--- src/rtl/sprite_arb_pkg.sv ---
// Shared types and widths for the sprite RAM arbiter.
package sprite_arb_pkg;

  localparam int SPRITE_ADDR_W = 8;
  localparam int SPRITE_DATA_W = 24;
  localparam int STARVE_CNT_W  = 8;

  typedef enum logic [1:0] {CL_NONE, CL_DRAW, CL_HIT, CL_LD} client_e;

endpackage

--- src/rtl/sprite_arb_starve_ctr.sv ---
// Sampler wait counter: counts ungranted request cycles and saturates at STARVE_MAX.
module sprite_arb_starve_ctr
  import sprite_arb_pkg::*;
#(
  parameter int STARVE_MAX = 16
) (
  input  logic                    Clk,
  input  logic                    Reset_n,
  input  logic                    hit_req_i,
  input  logic                    hit_gnt_i,
  input  logic                    draw_req_i,
  input  logic                    locked_i,
  output logic                    starve_o,
  output logic                    break_o,
  output logic [STARVE_CNT_W-1:0] wait_cnt_o
);

  localparam logic [STARVE_CNT_W-1:0] CNT_MAX = STARVE_CNT_W'(STARVE_MAX);

  logic [STARVE_CNT_W-1:0] wait_cnt_q, wait_cnt_d;

  always_comb begin
    wait_cnt_d = wait_cnt_q;
    if (!hit_req_i || hit_gnt_i) begin
      wait_cnt_d = '0;
    end else if (wait_cnt_q != CNT_MAX) begin
      wait_cnt_d = wait_cnt_q + 8'd1;
    end
  end

  always_ff @(posedge Clk or negedge Reset_n) begin
    if (!Reset_n) begin
      wait_cnt_q <= '0;
    end else begin
      wait_cnt_q <= wait_cnt_d;
    end
  end

  // Draw always wins, so the guard only forces a grant in a draw-free cycle.
  assign starve_o   = hit_req_i && !draw_req_i && (wait_cnt_q == CNT_MAX);
  assign break_o    = starve_o && locked_i;
  assign wait_cnt_o = wait_cnt_q;

endmodule

--- src/rtl/sprite_ram_arbiter.sv ---
// Three-client arbiter for the single-port sprite RAM: draw > round-robin(hit, ld),
// with a loader burst lock bounded by the sampler starvation guard.
module sprite_ram_arbiter
  import sprite_arb_pkg::*;
#(
  parameter int ADDR_W     = SPRITE_ADDR_W,
  parameter int DATA_W     = SPRITE_DATA_W,
  parameter int STARVE_MAX = 16
) (
  input  logic              Clk,
  input  logic              Reset_n,
  input  logic              draw_req,
  input  logic [ADDR_W-1:0] draw_addr,
  output logic              draw_gnt,
  output logic              draw_valid,
  output logic [DATA_W-1:0] draw_data,
  input  logic              hit_req,
  input  logic [ADDR_W-1:0] hit_addr,
  output logic              hit_gnt,
  output logic              hit_valid,
  output logic [DATA_W-1:0] hit_data,
  input  logic              ld_req,
  input  logic              ld_lock,
  input  logic [ADDR_W-1:0] ld_addr,
  input  logic [DATA_W-1:0] ld_data,
  output logic              ld_gnt,
  output logic              ram_we,
  output logic [ADDR_W-1:0] ram_addr,
  output logic [DATA_W-1:0] ram_wdata,
  input  logic [DATA_W-1:0] ram_rdata,
  output logic              starve_break
);

  client_e                 sel;
  logic                    starve;
  logic [STARVE_CNT_W-1:0] wait_cnt;

  logic              rr_ld_q, rr_ld_d;
  logic              locked_q, locked_d;
  logic [ADDR_W-1:0] addr_q;
  logic              draw_valid_q, hit_valid_q;

  sprite_arb_starve_ctr #(
    .STARVE_MAX(STARVE_MAX)
  ) u_starve (
    .Clk       (Clk),
    .Reset_n   (Reset_n),
    .hit_req_i (hit_req),
    .hit_gnt_i (hit_gnt),
    .draw_req_i(draw_req),
    .locked_i  (locked_q),
    .starve_o  (starve),
    .break_o   (starve_break),
    .wait_cnt_o(wait_cnt)
  );

  always_comb begin
    sel = CL_NONE;
    if (draw_req) begin
      sel = CL_DRAW;
    end else if (starve) begin
      sel = CL_HIT;
    end else if (locked_q) begin
      if (ld_req) sel = CL_LD;
    end else if (hit_req && ld_req) begin
      sel = rr_ld_q ? CL_LD : CL_HIT;
    end else if (hit_req) begin
      sel = CL_HIT;
    end else if (ld_req) begin
      sel = CL_LD;
    end
  end

  assign draw_gnt = (sel == CL_DRAW);
  assign hit_gnt  = (sel == CL_HIT);
  assign ld_gnt   = (sel == CL_LD);

  // Idle cycles replay the last address so the RAM address bus stays quiet.
  always_comb begin
    case (sel)
      CL_DRAW: ram_addr = draw_addr;
      CL_HIT:  ram_addr = hit_addr;
      CL_LD:   ram_addr = ld_addr;
      default: ram_addr = addr_q;
    endcase
  end

  assign ram_we    = ld_gnt;
  assign ram_wdata = ld_data;

  always_comb begin
    rr_ld_d = rr_ld_q;
    if (hit_gnt)     rr_ld_d = 1'b1;
    else if (ld_gnt) rr_ld_d = 1'b0;
  end

  // A draw preemption is neither an ld grant nor an ld_req drop, so the lock survives it.
  always_comb begin
    locked_d = locked_q;
    if (ld_gnt)       locked_d = ld_lock;
    else if (!ld_req) locked_d = 1'b0;
  end

  always_ff @(posedge Clk or negedge Reset_n) begin
    if (!Reset_n) begin
      rr_ld_q      <= 1'b0;
      locked_q     <= 1'b0;
      addr_q       <= '0;
      draw_valid_q <= 1'b0;
      hit_valid_q  <= 1'b0;
    end else begin
      rr_ld_q      <= rr_ld_d;
      locked_q     <= locked_d;
      addr_q       <= ram_addr;
      draw_valid_q <= draw_gnt;
      hit_valid_q  <= hit_gnt;
    end
  end

  assign draw_valid = draw_valid_q;
  assign hit_valid  = hit_valid_q;
  assign draw_data  = ram_rdata;
  assign hit_data   = ram_rdata;

endmodule
--- config.mk ---
export PLATFORM = asap7
export DESIGN_NAME = sprite_ram_arbiter
export DESIGN_NICKNAME = d
export VERILOG_FILES = /design/src/rtl/sprite_arb_pkg.sv /design/src/rtl/sprite_arb_starve_ctr.sv /design/src/rtl/sprite_ram_arbiter.sv
export SDC_FILE = /design/constraint.sdc
export NUM_CORES = 1
export LEC_CHECK = 0
export BUFFER_PORTS_ARGS = -buffer_cell BUFx2_ASAP7_75t_R
export CAP_MARGIN = 20
export CORE_MARGIN = 1
export CORE_UTILIZATION = 35
export CORNER = WC
export DETAILED_ROUTE_END_ITERATION = 12
export GPL_ROUTABILITY_DRIVEN = 1
export PLACE_DENSITY = 0.73
export SKIP_LAST_GASP = 1
export SLEW_MARGIN = 20
export SYNTH_ARGS = -nofsm -noshare
export SYNTH_HDL_FRONTEND = slang
export SYNTH_SLANG_ARGS = --single-unit
export TNS_END_PERCENT = 20
--- constraint.sdc ---
# times in ps, capacitances in fF
create_clock -name Clk -period 510 [get_ports Clk]
set_input_delay 51 -clock Clk [delete_from_list [all_inputs] [get_ports Clk]]
set_output_delay 51 -clock Clk [all_outputs]
set_load 5 [all_outputs]
==> results.txt, run 1 <==
----------------------------------------------------
[Logic synthesis]
  Most numerous cell in the Yosys netlist ... BUFx2_ASAP7_75t_R
  Cell type with the largest total area after synthesis ... DFFASRHQNx1_ASAP7_75t_R
  Most used flip-flop cell after synthesis ... DFFASRHQNx1_ASAP7_75t_R
  Area fraction of the dominant cell type after synthesis ... 32.0%
  Number of warning messages in the yosys log ... 1
  Flip-flop and latch count after synthesis ... 20
  Most numerous cell types in the synthesized netlist ... BUFx2_ASAP7_75t_R (80), DFFASRHQNx1_ASAP7_75t_R (20), INVx1_ASAP7_75t_R (16)
  Cell area after technology mapping ... 23.7 um2
  Share of async-settable or async-resettable flops after synthesis ... 100%
  Cell count after synthesis ... 205
  Synth unique cells ... 22
  Average size of a mapped cell ... about 0.12 um2
  Part of the Yosys area used for sequential elements ... 32.0%
  Main area contributors after synthesis ... DFFASRHQNx1_ASAP7_75t_R (32%), BUFx2_ASAP7_75t_R (25%), NOR3x1_ASAP7_75t_R (5.4%)

[Timing]
  Final hold slack ... 13.2 ps
  Pins over their slew limit ... 0
  Time the final worst path needs with I/O delays and setup ... ~520 ps
  Final sum of negative setup slack ... -61.8 ps
  Clk_skew ... around 7.1 ps
  Least-Margin Pin Slew ... 146 ps
  Setup repair after global routing missed its margin ... true
  Post-route clock period utilization ... 102%
  Final setup vio count ... 8
  Maximum clock frequency ... 1930 MHz
  Worst slew margin relative to its limit ... 54.3%
  Final worst-path setup slack ... -9.04 ps
  Final Hold Vio Count ... 0

[Drt]
  WL M3 ... 210 um
  Starting DRC count in detailed routing ... 19
  Routed length on M4 ... 69 um
  Via total after detailed routing ... 1,643
  Antenna violation net count after detailed routing ... 0
  M2 Wirelength ... 159 um
  Post-route DRC violation count ... 0
  DR pass1 iterations ... 2
  WL/cell ... 1.73 um
  Total detailed-routing wirelength ... between 400 and 500 um
  Detailed-route vias per instance ... 6.04

[Min path]
  Min-Delay Path Class ... input port to async pin

[Power and ir drop]
  Leakage power total ... 285 nW
  Power per standard cell area ... 3160 nW/um2
  Max rail drop VDD ... 0.836 mV
  Overall Power ... 81.4 uW

[Run]
  Max-cap viol count ... 0

[Clocking]
  Max Root-Sink Buffers ... 2
  Clock tree from TritonCTS ... done
  Source-to-sink clock delay at the later pin of the worst-skew pair ... 69 ps
  Level count of the clock H-tree ... 1
  Root buf cell ... BUFx2_ASAP7_75t_R
  Clk sink count ... 20
  Number of buffers created by CTS ... 3
  Clock transition at the register clock pins on the worst setup and hold paths after CTS ... 52 ps

[Floorplanning]
  Die Span X ... 10.2 um
  Starting utilization of the core area ... a little over a third
  Std-Cell Core Area ... 66.0 um2
  Vertical die dimension ... 10.2 um
  Rows ... 30
  Total Die Area ... 105 um2
  I/O pin cnt ... 165

[Critical path]
  Minimum setup slack among reg-to-reg paths ... 63 ps
  Capture instance of the worst register-to-register path ... u_starve.wait_cnt_o[7]
  Logic depth of the worst register-to-register path ... 6
  Largest fanout on the critical path ... 8
  Critical path required time ... 459 ps
  Category of the most critical setup path ... flop to output pin
  Crit path capture type ... output pin
  Startpoint of the worst setup timing path ... u_starve.wait_cnt_o[4]
  Kind of launch point of the worst setup path ... flop
  Capture point of the worst path ... ram_addr[6]
  Critical R2R Launch ... u_starve.wait_cnt_o[3]
  Data arrival time of the worst path ... around 470 ps

[Final layout]
  Number of antenna diodes ... 0
  Nets@finish ... 291
  Filler Cell Count ... 341
  P&R area growth vs syn ... 8.79%
  Final Non-Filler Cells ... about 270
  Fraction of final layout cells with drive strength greater than 1 ... 45.8%
  Final standard cell utilization of the core ... 39.1%

[Placed design]
  Number of placed instances with taps included ... 252
  Final weighted congestion in routability-driven placement ... 0.536
  Detailed placer's ending HPWL ... roughly 340 um
  Port Buffer Count ... 44

[GRT]
  Global-route wire length before repair ... between 700 and 800 um
  Global-route usage over all layers ... under 10%
  Total global routing overflow ... 0
  Vias in the first global route ... between 1,500 and 2,000
  Largest net degree at the start of global routing ... 21

[Run status]
  Status ... finished, violations left
  Violated checks ... negative setup slack

----------------------------------------------------
## power by group
part	internal, mW	switching (mW)	total (mW)
Sequential	0.0291	0.00154	0.0306
Clock	0.00989	0.0112	0.0211
Combinational	0.0136	0.0159	0.0297
Total	0.0525	0.0286	0.0814
## how the worst min path moves through the flow
| stage | start | slack (ps) | end | depth (start not counted) |
|---|---|---|---|---|
| 2_1_floorplan | Reset_n | 23 | addr_q[0] | 0 |
| 3_3_place_gp | Reset_n | 80 | u_starve.wait_cnt_o[7] | 1 |
| 3_5_place_dp | Reset_n | 81 | u_starve.wait_cnt_o[7] | 1 |
| 4_1_cts | ld_lock | 3 | locked_q | 2 |
| 5_1_grt | Reset_n | 14 | u_starve.wait_cnt_o[1] | 2 |
| 6_report | Reset_n | 13 | u_starve.wait_cnt_o[7] | 2 |
## what timing repair did
action / 4_1_cts / 5_1_grt
pin swaps: 13 / 5
hold buffers: 1 / 1
gates cloned: 2 / 0
endpoints found under the hold margin: 20 / 1
setup endpoints to repair: 11 / 10
resized for setup: 14 / 4
setup buffers: 9 / 3
## worst max-delay path, stage by stage (launching register included)
cell and delay, ps:
DFFASRHQNx1_ASAP7_75t_R 123, INVx2_ASAP7_75t_R 30, AND5x2_ASAP7_75t_R 77, BUFx6f_ASAP7_75t_R 43
NOR3x1_ASAP7_75t_R 20, OR4x1_ASAP7_75t_R 62, BUFx3_ASAP7_75t_R 41
## metrics by stage
stage / cell area (um2) / setup slack (ps)
after floorplan: 24.5 / 58.5
after global placement: 23.9 / 35.0
after detailed placement: 23.9 / 25.5
after CTS: 25.4 / -14.5
after global routing: 25.8 / -25.2
final: 25.8 / -9.04
## sequential cells by signal (all words and copies together) (netlist names)
register             count
draw_valid               1
addr_q                   8
hit_valid                1
rr_ld_q                  1
u_starve.wait_cnt_o      8
locked_q                 1
## logic make-up (layout without fill, tap and decap cells)
kind of cell,Yosys count,in the layout,share of synthesized area (%)
buffers and inverters,99,87,29.3
and+or+nand+nor,63,63,27.7
DFF,20,20,32.0
AOI/OAI and AO/OA,19,19,8.86
xor gates and xnor gates,3,3,2.03
other,1,20,0.185
## cell type report
cell class / count / area, um2 / share of cell area [%]
multi-input cells: 85 / 9.14 / 35.4
flip-flops and latches: 20 / 7.58 / 29.4
repair buffers: 67 / 5.34 / 20.7
well taps: 60 / 1.75 / 6.78
tie cells: 20 / 0.875 / 3.39
inverters: 16 / 0.714 / 2.77
clock buffers: 4 / 0.394 / 1.53
## layout by cell type, fill, tap and decap left out, types with 8 or more instances in the layout
cell type	synthesis	routed
BUFx2_ASAP7_75t_R	80	57
DFFASRHQNx1_ASAP7_75t_R	20	20
TIEHIx1_ASAP7_75t_R	1	20
INVx1_ASAP7_75t_R	16	15
OR3x1_ASAP7_75t_R	11	11
OA211x2_ASAP7_75t_R	10	10
OR4x1_ASAP7_75t_R	10	10
AND2x2_ASAP7_75t_R	9	9
NOR2x1_ASAP7_75t_R	9	9
AND4x1_ASAP7_75t_R	8	8
NOR3x1_ASAP7_75t_R	8	8
BUFx3_ASAP7_75t_R	0	8
## metal layers
layer | track usage, % | share of wire, % | vias up
M7 | 0 | 0 | -
M6 | 0.840 | 0.64 | 0
M5 | 1.67 | 6.0 | 28
M4 | 2.56 | 15 | 107
M3 | 10.1 | 45 | 97
M2 | 11.4 | 34 | 810
M1 | - | - | 601
Power figures use the tool's default switching activity.
==> inputs of run 2 (changes only) <==
CELL_PAD_IN_SITES_DETAIL_PLACEMENT = 0   (was default)
CELL_PAD_IN_SITES_GLOBAL_PLACEMENT = 1   (was default)
CORE_UTILIZATION = 27   (was 35)
PLACE_DENSITY = 0.81   (was 0.73)
==> results.txt, run 2 (synthesized netlist as in run 1, its figures left out) <==
----------------------------------------------------
[Clocking]
  Max Root-Sink Buffers ... 2
  Source-to-sink clock delay at the later pin of the worst-skew pair ... around 71 ps
  Root buf cell ... BUFx2_ASAP7_75t_R
  Level count of the clock H-tree ... 1
  Clk sink count ... 20
  Clock tree from TritonCTS ... done
  Number of buffers created by CTS ... 3
  Clock transition at the register clock pins on the worst setup and hold paths after CTS ... 58 ps

[Min path]
  Start point of the worst hold path ... ld_req
  Min-Delay Path Class ... input port to flop
  Hold Path Depth ... 3

[Power and ir drop]
  Power per standard cell area ... 3000 nW/um2
  Switching power ... 28.8 uW
  Leakage power total ... 271 nW
  Share of power burned in registers ... 40.1%
  Internal ... 47.2 uW
  Power share of the combinational group ... ~37%
  Net Sw Frac ... 37.8%
  Clock share of power ... between 20% and 30%
  Overall Power ... 76.3 uW
  Max rail drop VDD ... between 1 and 1.5 mV

[Drt]
  WL/cell ... 1.63 um
  Antenna violation net count after detailed routing ... 0
  WL M3 ... a little over 200 um
  DR pass1 iterations ... 4
  Post-route DRC violation count ... 0
  Starting DRC count in detailed routing ... 32
  M2 Wirelength ... 149 um
  Routed length on M4 ... 58 um
  Detailed-route vias per instance ... 5.96
  Total detailed-routing wirelength ... 450 um
  Via total after detailed routing ... 1,646

[Floorplanning]
  I/O pin cnt ... between 150 and 200
  Total Die Area ... 129 um2
  Vertical die dimension ... between 10 and 15 um
  Die Span X ... 11.4 um
  Rows ... 34
  Std-Cell Core Area ... 85.8 um2
  Starting utilization of the core area ... roughly 28%

[Placed design]
  Port Buffer Count ... 44
  Detailed placer's ending HPWL ... 337 um
  Placed Instance Area ... 24.4 um2
  Final weighted congestion in routability-driven placement ... ~0.52
  Worst setup slack before clock tree synthesis ... 33.0 ps

[Timing]
  Setup repair after global routing missed its margin ... true
  Clk_skew ... 7.60 ps
  Least-Margin Pin Slew ... 141 ps
  Post-route clock period utilization ... 103%
  Maximum clock frequency ... 1910 MHz
  Time the final worst path needs with I/O delays and setup ... between 500 and 600 ps
  Final hold slack ... approximately 12 ps
  Final Hold Vio Count ... 0
  Final setup vio count ... 8
  Final worst-path setup slack ... -14.0 ps
  Pins over their slew limit ... 0
  Worst slew margin relative to its limit ... 56.0%

[Final layout]
  Final standard cell area without fillers ... 25.5 um2
  Nets@finish ... between 200 and 300
  Most frequent standard cell in the layout excluding fill and tap cells ... BUFx2_ASAP7_75t_R
  Final standard cell utilization of the core ... 29.7%
  Area used by multi-input combinational logic ... ~9.2 um2
  Leading cell types in the layout, fill and taps excluded ... BUFx2_ASAP7_75t_R (55), DFFASRHQNx1_ASAP7_75t_R (20), TIEHIx1_ASAP7_75t_R (20)
  P&R area growth vs syn ... 7.38%
  Fraction of final layout cells with drive strength greater than 1 ... 44.7%
  Filler Cell Count ... 407
  Number of antenna diodes ... 0
  Sequential cell area ... about 7.6 um2

[Critical path]
  Kind of launch point of the worst setup path ... flop
  Category of the most critical setup path ... flop to output pin
  Critical R2R Launch ... u_starve.wait_cnt_o[0]
  Startpoint of the worst setup timing path ... u_starve.wait_cnt_o[7]
  Minimum setup slack among reg-to-reg paths ... 71 ps
  Critical path required time ... 459 ps
  Logic depth of the worst register-to-register path ... 6
  Data arrival time of the worst path ... 473 ps
  Crit path capture type ... output pin
  Capture point of the worst path ... ram_addr[3]
  Largest fanout on the critical path ... 10
  Capture instance of the worst register-to-register path ... u_starve.wait_cnt_o[7]

[GRT]
  Total global routing overflow ... 0
  Vias in the first global route ... 1,519
  Global-route wire length before repair ... 678 um
  Global-route usage over all layers ... 4.15%
  Largest net degree at the start of global routing ... 21

[Run]
  Max-cap viol count ... 0

[Run status]
  Violated checks ... negative setup slack
  Status ... finished, violations left

----------------------------------------------------
==> run 2: cell types whose count changed in the layout (fill, tap and decap cells not counted) <==
| cell | change |
|---|---|
| BUFx8_ASAP7_75t_R | -1 |
| INVx1_ASAP7_75t_R | +1 |
| INVx2_ASAP7_75t_R | -1 |
| INVx3_ASAP7_75t_R | +1 |
| OR3x1_ASAP7_75t_R | -1 |
| BUFx4f_ASAP7_75t_R | -1 |
| OR3x2_ASAP7_75t_R | +1 |
| BUFx3_ASAP7_75t_R | +1 |
| BUFx6f_ASAP7_75t_R | -2 |
| BUFx2_ASAP7_75t_R | -2 |
==> run 2: power by group through the flow <==
stage / registers (mW) / clock network [mW] / logic [mW]
5_1_grt: 0.0308 / 0.0191 / 0.0299
4_1_cts: 0.0306 / 0.0180 / 0.0285
3_3_place_gp: 0.0314 / 0 / 0.0274
6_report: 0.0306 / 0.0171 / 0.0285
3_5_place_dp: 0.0314 / 0 / 0.0274
2_1_floorplan: 0.0316 / 0 / 0.0397
==> run 2: worst min-delay path by stage <==
stage	end	slack, ps
after global routing	rr_ld_q	6
final	rr_ld_q	12
after CTS	rr_ld_q	8
after floorplan	addr_q[0]	23
after detailed placement	u_starve.wait_cnt_o[5]	82
after global placement	u_starve.wait_cnt_o[5]	80
==> run 2: repair_timing <==
action / 4_1_cts / 5_1_grt
endpoints found under the hold margin: 21 / 0
cloned: 0 / 0
setup buffers: 6 / 1
pin swaps: 2 / 0
hold buffers: 2 / 0
setup endpoints to repair: 11 / 10
gates resized for setup: 10 / 0
==> run 2: stage by stage <==
| step | std cells | TNS, ps |
|---|---|---|
| floorplan | 224 | 0 |
| global placement | 263 | 0 |
| detailed placement | 263 | 0 |
| CTS | 275 | -135 |
| global route | 276 | -254 |
| finish | 276 | -95.0 |
==> run 2: final cells by class <==
cell class,instances,area share (%)
clock buffers,3,0.859
clock inverters,1,0.286
inverters,16,2.75
multi-input cells,85,36.0
flip-flops and latches,20,29.8
well taps,68,7.79
tie cells,20,3.44
repair buffers,63,19.1
==> run 2: metal layers <==
| layer | up-vias | global-route usage [%] | share of wire, % |
|---|---|---|---|
| M7 | - | 0 | 0 |
| M6 | 0 | 0.511 | 0.67 |
| M5 | 28 | 1.95 | 8.2 |
| M4 | 102 | 1.95 | 13 |
| M3 | 122 | 7.99 | 45 |
| M2 | 801 | 8.20 | 33 |
| M1 | 593 | - | - |
==> run 2: critical path, stage by stage, from the launching register on <==
cell and delay [ps]:
DFFASRHQNx1_ASAP7_75t_R 100, AND4x1_ASAP7_75t_R 59, AND5x2_ASAP7_75t_R 67, BUFx6f_ASAP7_75t_R 43, NOR3x1_ASAP7_75t_R 24, OR4x1_ASAP7_75t_R 67, BUFx3_ASAP7_75t_R 41
==> inputs of run 3 (changes only) <==
CORE_MARGIN = 0.75   (was 1)
CORE_UTILIZATION = 25   (was 27)
PLACE_DENSITY = 0.78   (was 0.81)
clock period = 424 ps   (was 510 ps; I/O delays follow)
==> results.txt, run 3 (synthesized netlist as in run 1, its figures left out) <==
----------------------------------------------------
[Critical path]
  Largest fanout on the critical path ... 6
  Startpoint of the worst setup timing path ... u_starve.wait_cnt_o[1]
  Crit path capture type ... output pin
  Critical path required time ... 382 ps
  Category of the most critical setup path ... flop to output pin
  Data arrival time of the worst path ... ~460 ps
  Minimum setup slack among reg-to-reg paths ... -6 ps
  Kind of launch point of the worst setup path ... flop
  Critical R2R Launch ... u_starve.wait_cnt_o[1]

[Clocking]
  Level count of the clock H-tree ... 1
  Max Root-Sink Buffers ... 2
  Root buf cell ... BUFx2_ASAP7_75t_R
  Source-to-sink clock delay at the later pin of the worst-skew pair ... between 60 and 70 ps
  Number of buffers created by CTS ... 3
  Clock transition at the register clock pins on the worst setup and hold paths after CTS ... 54 ps
  Clk sink count ... 20
  Clock tree from TritonCTS ... done

[Timing]
  Pins over their slew limit ... 0
  Time the final worst path needs with I/O delays and setup ... about 500 ps
  Post-route clock period utilization ... 119%
  Final Hold Vio Count ... 0
  Final sum of negative setup slack ... -789 ps
  Final setup vio count ... 13
  Clk_skew ... 7.13 ps
  Setup repair after global routing missed its margin ... true
  Least-Margin Pin Slew ... 137 ps
  Final worst-path setup slack ... -79.9 ps
  Worst slew margin relative to its limit ... 57.3%
  Maximum clock frequency ... 1980 MHz

[Drt]
  Antenna violation net count after detailed routing ... 0
  DR pass1 iterations ... 3
  Via total after detailed routing ... 1,634
  Total detailed-routing wirelength ... 441 um
  Routed length on M4 ... 51 um
  Starting DRC count in detailed routing ... 40
  WL/cell ... 1.53 um
  Detailed-route vias per instance ... 5.67
  WL M3 ... 192 um
  Post-route DRC violation count ... 0
  M2 Wirelength ... 158 um

[Final layout]
  Area used by multi-input combinational logic ... slightly above 9 um2
  P&R area growth vs syn ... 12.0%
  Final standard cell utilization of the core ... between 20 and 30%
  Final standard cell area without fillers ... 26.6 um2
  Sequential cell area ... ~7.6 um2
  Most frequent standard cell in the layout excluding fill and tap cells ... BUFx2_ASAP7_75t_R
  Number of antenna diodes ... 0
  Fraction of final layout cells with drive strength greater than 1 ... between 40% and 50%
  Nets@finish ... 297
  Leading cell types in the layout, fill and taps excluded ... BUFx2_ASAP7_75t_R (63), DFFASRHQNx1_ASAP7_75t_R (20), TIEHIx1_ASAP7_75t_R (20)
  Filler Cell Count ... 426

[Placed design]
  Worst setup slack before clock tree synthesis ... -10.1 ps
  Detailed placer's ending HPWL ... 346 um
  Final weighted congestion in routability-driven placement ... just over 0.5
  Port Buffer Count ... 44
  Placed Instance Area ... 25.5 um2

[Run status]
  Violated checks ... negative setup slack
  Status ... finished, violations left

[Floorplanning]
  Total Die Area ... 126 um2
  I/O pin cnt ... 165
  Rows ... 35
  Vertical die dimension ... 11.2 um
  Die Span X ... 11.2 um
  Std-Cell Core Area ... roughly 92 um2
  Starting utilization of the core area ... 25.8%

[Power and ir drop]
  Power per standard cell area ... 3700 nW/um2
  Max rail drop VDD ... approximately 1.0 mV
  Leakage power total ... 293 nW
  Overall Power ... around 98 uW

[GRT]
  Largest net degree at the start of global routing ... 21
  Vias in the first global route ... about 1,600
  Global-route usage over all layers ... between 4 and 5%
  Global-route wire length before repair ... 699 um
  Total global routing overflow ... 0

[Run]
  Max-cap viol count ... 0

[Min path]
  Min-Delay Path Class ... input port to async pin

----------------------------------------------------
-- run 3: cell count changes in the layout (fill, tap and decap cells not counted), sizes merged --
cell	change
BUF	+11
INV	-1
-- run 3: timing repair --
| action | in CTS | in global routing |
|---|---|---|
| resized for setup | 10 | 1 |
| setup buffers | 2 | 1 |
| endpoints found under the setup margin | 12 | 12 |
| hold buffers | 2 | 0 |
| endpoints found under the hold margin | 21 | 0 |
| pin swaps | 3 | 4 |
| cloned | 1 | 0 |
-- run 3: path summary, 6_finish.rpt --
| check | to | cells after the start |
|---|---|---|
| worst max-delay path | ram_addr[3] | 6 |
| worst min-delay path | addr_q[1] | 2 |
| worst max register to register | u_starve.wait_cnt_o[7] | 6 |
| worst min register to register | rr_ld_q | 2 |
| max in group asynchronous | u_starve.wait_cnt_o[3] | 2 |
| min in group Clk | rr_ld_q | 3 |
-- run 3: final cells by class --
type | instances | share of cell area (%)
multi-input cells | 85 | 34.5
well taps | 70 | 7.69
tie cells | 20 | 3.29
repair buffers | 73 | 21.9
inverters | 16 | 2.64
flip-flops and latches | 20 | 28.6
clock buffers | 4 | 1.48
-- run 3: where the power goes --
| part | switching [mW] | internal (mW) |
|---|---|---|
| Sequential | 0.00152 | 0.0350 |
| Combinational | 0.0194 | 0.0171 |
| Clock | 0.0130 | 0.0119 |
| Total | 0.0339 | 0.0640 |
-- run 3: critical path, cell delays in order, from the launching register on --
cell and delay (ps):
DFFASRHQNx1_ASAP7_75t_R 101, AND2x2_ASAP7_75t_R 43, AND5x2_ASAP7_75t_R 50, BUFx3_ASAP7_75t_R 41, OA211x2_ASAP7_75t_R 51, OR4x1_ASAP7_75t_R 65
BUFx3_ASAP7_75t_R 41
-- run 3: per-stage QoR --
stage | hold WS, ps | instances
6_report | 6.33 | 288
5_1_grt | 5.65 | 288
4_1_cts | 6.32 | 287
3_5_place_dp | 72.9 | 278
3_3_place_gp | 72.4 | 278
2_1_floorplan | 14.2 | 224
-- run 3: metal layers --
metal  track usage, %  part of all wire [%]
M7                  0                     0
M6              0.416                  0.45
M5               1.51                   7.9
M4               1.20                    12
M3               8.40                    44
M2               9.21                    36
